File: config.mk
export PLATFORM = ihp-sg13g2
export DESIGN_NAME = spi_ram_burst_flat
export DESIGN_NICKNAME = d
export VERILOG_FILES = /design/src/rtl/spi_ram_burst_if.sv /design/src/rtl/spi_ram_burst.sv /design/src/flat_wrapper.sv
export SDC_FILE = /design/constraint.sdc
export NUM_CORES = 2
export LEC_CHECK = 0
export ABC_CLOCK_PERIOD_IN_PS = 1790
export BUFFER_PORTS_ARGS = -buffer_cell sg13g2_buf_2
export CAP_MARGIN = 10
export CORE_AREA = 17 17 690 693
export DETAILED_ROUTE_END_ITERATION = 6
export DIE_AREA = 0 0 707 710
export SYNTH_ARGS = -nofsm -noshare
export SYNTH_HDL_FRONTEND = slang
export SYNTH_SLANG_ARGS = --single-unit
File: constraint.sdc
create_clock -name clk -period 1.79 [get_ports clk]
set_clock_uncertainty 0.2 [all_clocks]
set_input_delay 0.179 -clock clk [delete_from_list [all_inputs] [get_ports clk]]
set_output_delay 0.179 -clock clk [all_outputs]
set_load 0.02 [all_outputs]
File: src/rtl/spi_ram_burst_if.sv
// Command/read-data handshake bundle for spi_ram_burst.
// rx_*: command words in; tx_*: read data out.
interface spi_ram_burst_if #(
    parameter int DATA_W    = 8,
    parameter int MEM_DEPTH = 256
);
    localparam int ADDR_W = (MEM_DEPTH > 1) ? $clog2(MEM_DEPTH) : 1;
    localparam int PW     = (ADDR_W > DATA_W) ? ADDR_W : DATA_W;

    logic              rx_valid;
    logic              rx_ready;
    logic [PW+1:0]     rx_data;
    logic              tx_valid;
    logic              tx_ready;
    logic [DATA_W-1:0] tx_data;

    modport slave (
        input  rx_valid, rx_data, tx_ready,
        output rx_ready, tx_valid, tx_data
    );

    modport master (
        output rx_valid, rx_data, tx_ready,
        input  rx_ready, tx_valid, tx_data
    );
endinterface

File: src/rtl/spi_ram_burst.sv
// Command-decoded burst RAM behind the SPI slave.
// Ports: clk, rst_n, bus (slave modport), addr_err/wrap pulses.
module spi_ram_burst #(
    parameter int DATA_W    = 8,
    parameter int MEM_DEPTH = 256,
    parameter int AUTO_INC  = 1,
    parameter int RD_LAT    = 1
) (
    input  logic           clk,
    input  logic           rst_n,
    spi_ram_burst_if.slave bus,
    output logic           addr_err,
    output logic           wrap
);
    localparam int ADDR_W = (MEM_DEPTH > 1) ? $clog2(MEM_DEPTH) : 1;
    localparam int PW     = (ADDR_W > DATA_W) ? ADDR_W : DATA_W;

    localparam logic [ADDR_W:0]   DEPTH_C = (ADDR_W+1)'(MEM_DEPTH);
    localparam logic [ADDR_W-1:0] LAST    = ADDR_W'(MEM_DEPTH - 1);

    typedef enum logic [1:0] {
        S_IDLE,
        S_PIPE,
        S_TX
    } state_t;

    state_t            state;
    logic [DATA_W-1:0] mem [MEM_DEPTH];
    logic [ADDR_W-1:0] wr_addr;
    logic [ADDR_W-1:0] rd_addr;
    logic [DATA_W-1:0] pipe_data;

    logic [1:0]        op;
    logic [PW-1:0]     pay;
    logic [ADDR_W-1:0] pay_addr;
    logic              pay_ok;
    logic              accept;
    logic              is_wa;
    logic              is_wd;
    logic              is_ra;
    logic              is_rd;

    assign op       = bus.rx_data[PW+1:PW];
    assign pay      = bus.rx_data[PW-1:0];
    assign pay_addr = pay[ADDR_W-1:0];
    assign pay_ok   = {1'b0, pay_addr} < DEPTH_C;
    assign accept   = bus.rx_valid && bus.rx_ready;
    assign is_wa    = accept && (op == 2'b00);
    assign is_wd    = accept && (op == 2'b01);
    assign is_ra    = accept && (op == 2'b10);
    assign is_rd    = accept && (op == 2'b11);

    function automatic logic [ADDR_W-1:0] inc(
        input logic [ADDR_W-1:0] a
    );
        return (a == LAST) ? '0 : a + 1'b1;
    endfunction

    // Storage has no reset so contents survive rst_n.
    always_ff @(posedge clk) begin
        if (is_wd) begin
            mem[wr_addr] <= pay[DATA_W-1:0];
        end
    end

    always_ff @(posedge clk or negedge rst_n) begin
        if (!rst_n) begin
            state        <= S_IDLE;
            wr_addr      <= '0;
            rd_addr      <= '0;
            pipe_data    <= '0;
            bus.tx_data  <= '0;
            bus.tx_valid <= 1'b0;
            bus.rx_ready <= 1'b1;
            addr_err     <= 1'b0;
            wrap         <= 1'b0;
        end else begin
            addr_err <= 1'b0;
            wrap     <= 1'b0;

            unique case (1'b1)
                is_wa: begin
                    if (pay_ok) wr_addr <= pay_addr;
                    else        addr_err <= 1'b1;
                end
                is_ra: begin
                    if (pay_ok) rd_addr <= pay_addr;
                    else        addr_err <= 1'b1;
                end
                is_wd: begin
                    if (AUTO_INC != 0) begin
                        wr_addr <= inc(wr_addr);
                        wrap    <= (wr_addr == LAST);
                    end
                end
                is_rd: begin
                    if (AUTO_INC != 0) begin
                        rd_addr <= inc(rd_addr);
                        wrap    <= (rd_addr == LAST);
                    end
                end
                default: ;
            endcase

            // rx_ready stays low from read accept until tx handshake,
            // so only one read is ever outstanding.
            case (state)
                S_IDLE: begin
                    if (is_rd) begin
                        bus.rx_ready <= 1'b0;
                        if (RD_LAT == 1) begin
                            bus.tx_data  <= mem[rd_addr];
                            bus.tx_valid <= 1'b1;
                            state        <= S_TX;
                        end else begin
                            pipe_data <= mem[rd_addr];
                            state     <= S_PIPE;
                        end
                    end
                end
                S_PIPE: begin
                    bus.tx_data  <= pipe_data;
                    bus.tx_valid <= 1'b1;
                    state        <= S_TX;
                end
                S_TX: begin
                    if (bus.tx_ready) begin
                        bus.tx_valid <= 1'b0;
                        bus.rx_ready <= 1'b1;
                        state        <= S_IDLE;
                    end
                end
                default: state <= S_IDLE;
            endcase
        end
    end
endmodule

File: src/flat_wrapper.sv
// flat-port wrapper written by rule: the top's interface ports become plain ports
module spi_ram_burst_flat 
#(
    parameter int DATA_W    = 8,
    parameter int MEM_DEPTH = 256,
    parameter int AUTO_INC  = 1,
    parameter int RD_LAT    = 1
)
  (clk, rst_n, addr_err, wrap, bus_rx_valid, bus_rx_data, bus_tx_ready, bus_rx_ready, bus_tx_valid, bus_tx_data);
  spi_ram_burst_if #(.DATA_W(DATA_W), .MEM_DEPTH(MEM_DEPTH)) bus_i ();
  input  logic clk;
  input  logic rst_n;
  output logic addr_err;
  output logic wrap;
  input wire logic [$bits(bus_i.rx_valid)-1:0] bus_rx_valid;
  input wire logic [$bits(bus_i.rx_data)-1:0] bus_rx_data;
  input wire logic [$bits(bus_i.tx_ready)-1:0] bus_tx_ready;
  output wire logic [$bits(bus_i.rx_ready)-1:0] bus_rx_ready;
  output wire logic [$bits(bus_i.tx_valid)-1:0] bus_tx_valid;
  output wire logic [$bits(bus_i.tx_data)-1:0] bus_tx_data;
  assign bus_i.rx_valid = bus_rx_valid;
  assign bus_i.rx_data = bus_rx_data;
  assign bus_i.tx_ready = bus_tx_ready;
  assign bus_rx_ready = bus_i.rx_ready;
  assign bus_tx_valid = bus_i.tx_valid;
  assign bus_tx_data = bus_i.tx_data;
  spi_ram_burst #(.DATA_W(DATA_W), .MEM_DEPTH(MEM_DEPTH), .AUTO_INC(AUTO_INC), .RD_LAT(RD_LAT)) u_core (.clk(clk), .rst_n(rst_n), .bus(bus_i), .addr_err(addr_err), .wrap(wrap));
endmodule
==> impl_metrics.json <==
{
  "vias": 61000,
  "grt_antenna_before_repair": 2,
  "dp_hpwl_mm": 316,
  "layout.nets": 9808,
  "io_pins": 26,
  "ys_seq_area_share_pct": 56.4,
  "avgSynthCellArea_um2": 27.3,
  "clk_path_buf_depth": 4,
  "synth_seq_cells": 2075,
  "finalCritPeriodShare_pct": 134,
  "slew_violations": 0,
  "whs_ns": 0.114,
  "root_buffer": "buf_16",
  "tritoncts": "done",
  "wl_mm": 417,
  "worstPathArrival_ns": 2.51,
  "seqCellArea_um2": 102000,
  "area_growth_pct": 24.4,
  "violations": "fanout limit, setup timing",
  "synth_common_cells": "2120 x mux2_1, 2075 x dfrbpq_1, 512 x mux4_1",
  "synthDominantCellAreaShare_pct": 56.4,
  "peakVddDrop_mv": 28.9,
  "num_rows": 178,
  "worstMarginPinSlew_ns": 0.489,
  "grt_start_max_net_pins": 17,
  "grt_overflow": 0,
  "layout-drive-gt1-share_pct": 15.8,
  "critPathKind": "register to register",
  "n_fill_cell": 23600,
  "worst_slack_ns": -0.607,
  "post-synth-top-count-cell": "mux2_1",
  "clock-sinks": 2075,
  "drt-initial-drc-count": 3271,
  "setup_viol": 1975,
  "hold_class": "register to register",
  "coreArea_um2": 452000,
  "grt_pass1_vias": 66000,
  "yosysTopAreaCell": "dfrbpq_1",
  "path_clk_slew_ns": 0.03,
  "start_util_pct": 39.8,
  "die_w_um": 707,
  "fanout_violations": 1,
  "vias_per_cell": 6.22,
  "io_buffers": 24,
  "grt_usage_pct": 10.4,
  "taps": 0,
  "rsz0062_at_grt": "true",
  "status": "complete, but fails checks",
  "synthCells": 6598,
  "finalHoldViolations": 0,
  "ys_warn_count": 1,
  "fin_crit_ns": 2.40,
  "p_leak_nw": 16100,
  "synth_ff_type": "dfrbpq_1",
  "fp.dieH_um": 710,
  "syn_area_um2": 180000,
  "route.detailed.drc": 0,
  "whs_path_depth": 1,
  "relSlewSlack_pct": 80.5,
  "power.density_nw_per_um2": 641,
  "critPathRequiredTime_ns": 1.91,
  "maxCapViolations": 0,
  "r2r_cells": 13,
  "cts_buffers": 341,
  "place_area_um2": 205000,
  "worst-path-max-fanout": 8,
  "grt_first_pass_wirelength_mm": 586,
  "htree_levels": 6,
  "clk_latency_ns": 0.48,
  "gp_congestion": 0.516,
  "critPathLaunchType": "register",
  "critPathCaptureType": "register",
  "fin_util_pct": 49.6,
  "max_freq_ghz": 0.417,
  "synth_area_leaders": "dfrbpq_1 56%, mux2_1 21%, mux4_1 11%, buf_8 2.4%, buf_4 1.7%",
  "final_area_um2": 224000,
  "synth_cell_type_count": 36,
  "wl_per_cell_um": 42.5,
  "die_area_um2": 502000,
  "ant_nets": 0,
  "first_pass_iters": 5,
  "multi_input_area_um2": 68400
}
## state kept, by name, summed over array words and instances, names as in the netlist
signal,cells
u_core.state,1
u_core.bus.rx_ready,1
u_core.mem,2048
u_core.rd_addr,8
u_core.wr_addr,8
u_core.wrap,1
u_core.bus.tx_data,8
## layout by cell type (no fill, tap or decap), types with 85 or more instances in the layout
cell type	count
nand2_2	106
buf_2	272
dfrbpq_1	2070
nand2b_1	109
nor2_1	104
mux2_1	2112
nor2_2	101
buf_16	413
o21ai_1	166
mux4_1	512
buf_8	457
a22oi_1	95
buf_1	659
tiehi	2048
nand2_1	85
buf_4	153
## final cells by class
| type | count | share of cell area (%) |
|---|---|---|
| Inverter | 19 | 0.0510 |
| Timing Repair Buffer | 1615 | 10.3 |
| Clock buffer | 354 | 7.16 |
| Sequential cell | 2075 | 45.3 |
| Tie cell | 2049 | 6.63 |
| Antenna cell | 1 | 0.00243 |
| Multi-Input combinational cell | 3693 | 30.5 |
## cell families after synthesis
kind of cell	Yosys count	share of synthesized area (%)
mux	2632	32.2
flops	2075	56.4
buf+inv	828	5.99
simple gates	700	3.38
compound gates	361	2.06
other cells	2	0.00805
## what timing repair did
| item | 4_1_cts | 5_1_grt |
|---|---|---|
| setup buffers | 25 | 21 |
| pin swaps | 71 | 37 |
| setup endpoints to repair | 350 | 1521 |
| hold buffers | 15 | 0 |
| hold endpoints to repair | 404 | 0 |
| gates resized for setup | 188 | 184 |
| cloned | 0 | 0 |
## layer usage
layer,vias to the layer above,global-route usage [%],wire [um]
Metal3,1200,17.5,192000
Metal1,30600,-,-
Metal4,22,0.572,13500
Metal2,29200,24.0,211000
Metal5,-,0.0465,677
## critical path, cell delays in order (launching register included)
cell,delay [ns]
dfrbpq_2,0.19
buf_8,0.09
buf_8,0.09
buf_4,0.13
buf_16,0.10
buf_8,0.11
buf_8,0.10
o21ai_1,0.11
a22oi_1,0.13
nand4_1,0.17
nand3_1,0.13
nand4_1,0.40
and4_1,0.21
a22oi_1,0.07
## power breakdown
group          internal (mW)  switching (mW)  total (mW)
Clock                   28.8            14.7        43.5
Combinational           19.3            15.0        34.3
Sequential              65.1           0.807        65.9
Total                    113            30.5         144
## per-stage QoR
stage                     total power [mW]  setup TNS (ns)  worst slack (ns)  cells
final                                  144         -173.55            -0.607   9806
after detailed placement              98.9         -265.77            -0.867   9399
after floorplan                       87.5               0             0.130   8645
after global placement                98.8         -245.18            -0.925   9396
after CTS                              143           -7.25            -0.617   9788
after global routing                   147          -95.92            -0.682   9805
## path summary, 6_finish.rpt
| kind | start | end | slack [ns] |
|---|---|---|---|
| worst max-delay path | u_core.rd_addr[0] | u_core.bus.tx_data[0] | -0.61 |
| worst min-delay path | u_core.mem[29][1] | u_core.mem[29][1] | 0.11 |
| worst max register to register | u_core.rd_addr[0] | u_core.bus.tx_data[0] | -0.61 |
| worst min register to register | u_core.mem[29][1] | u_core.mem[29][1] | 0.11 |
| max in group asynchronous | rst_n | u_core.bus.tx_data[0] | 0.58 |
| min in group asynchronous | rst_n | u_core.wr_addr[7] | 0.28 |
Power figures use the tool's default switching activity.
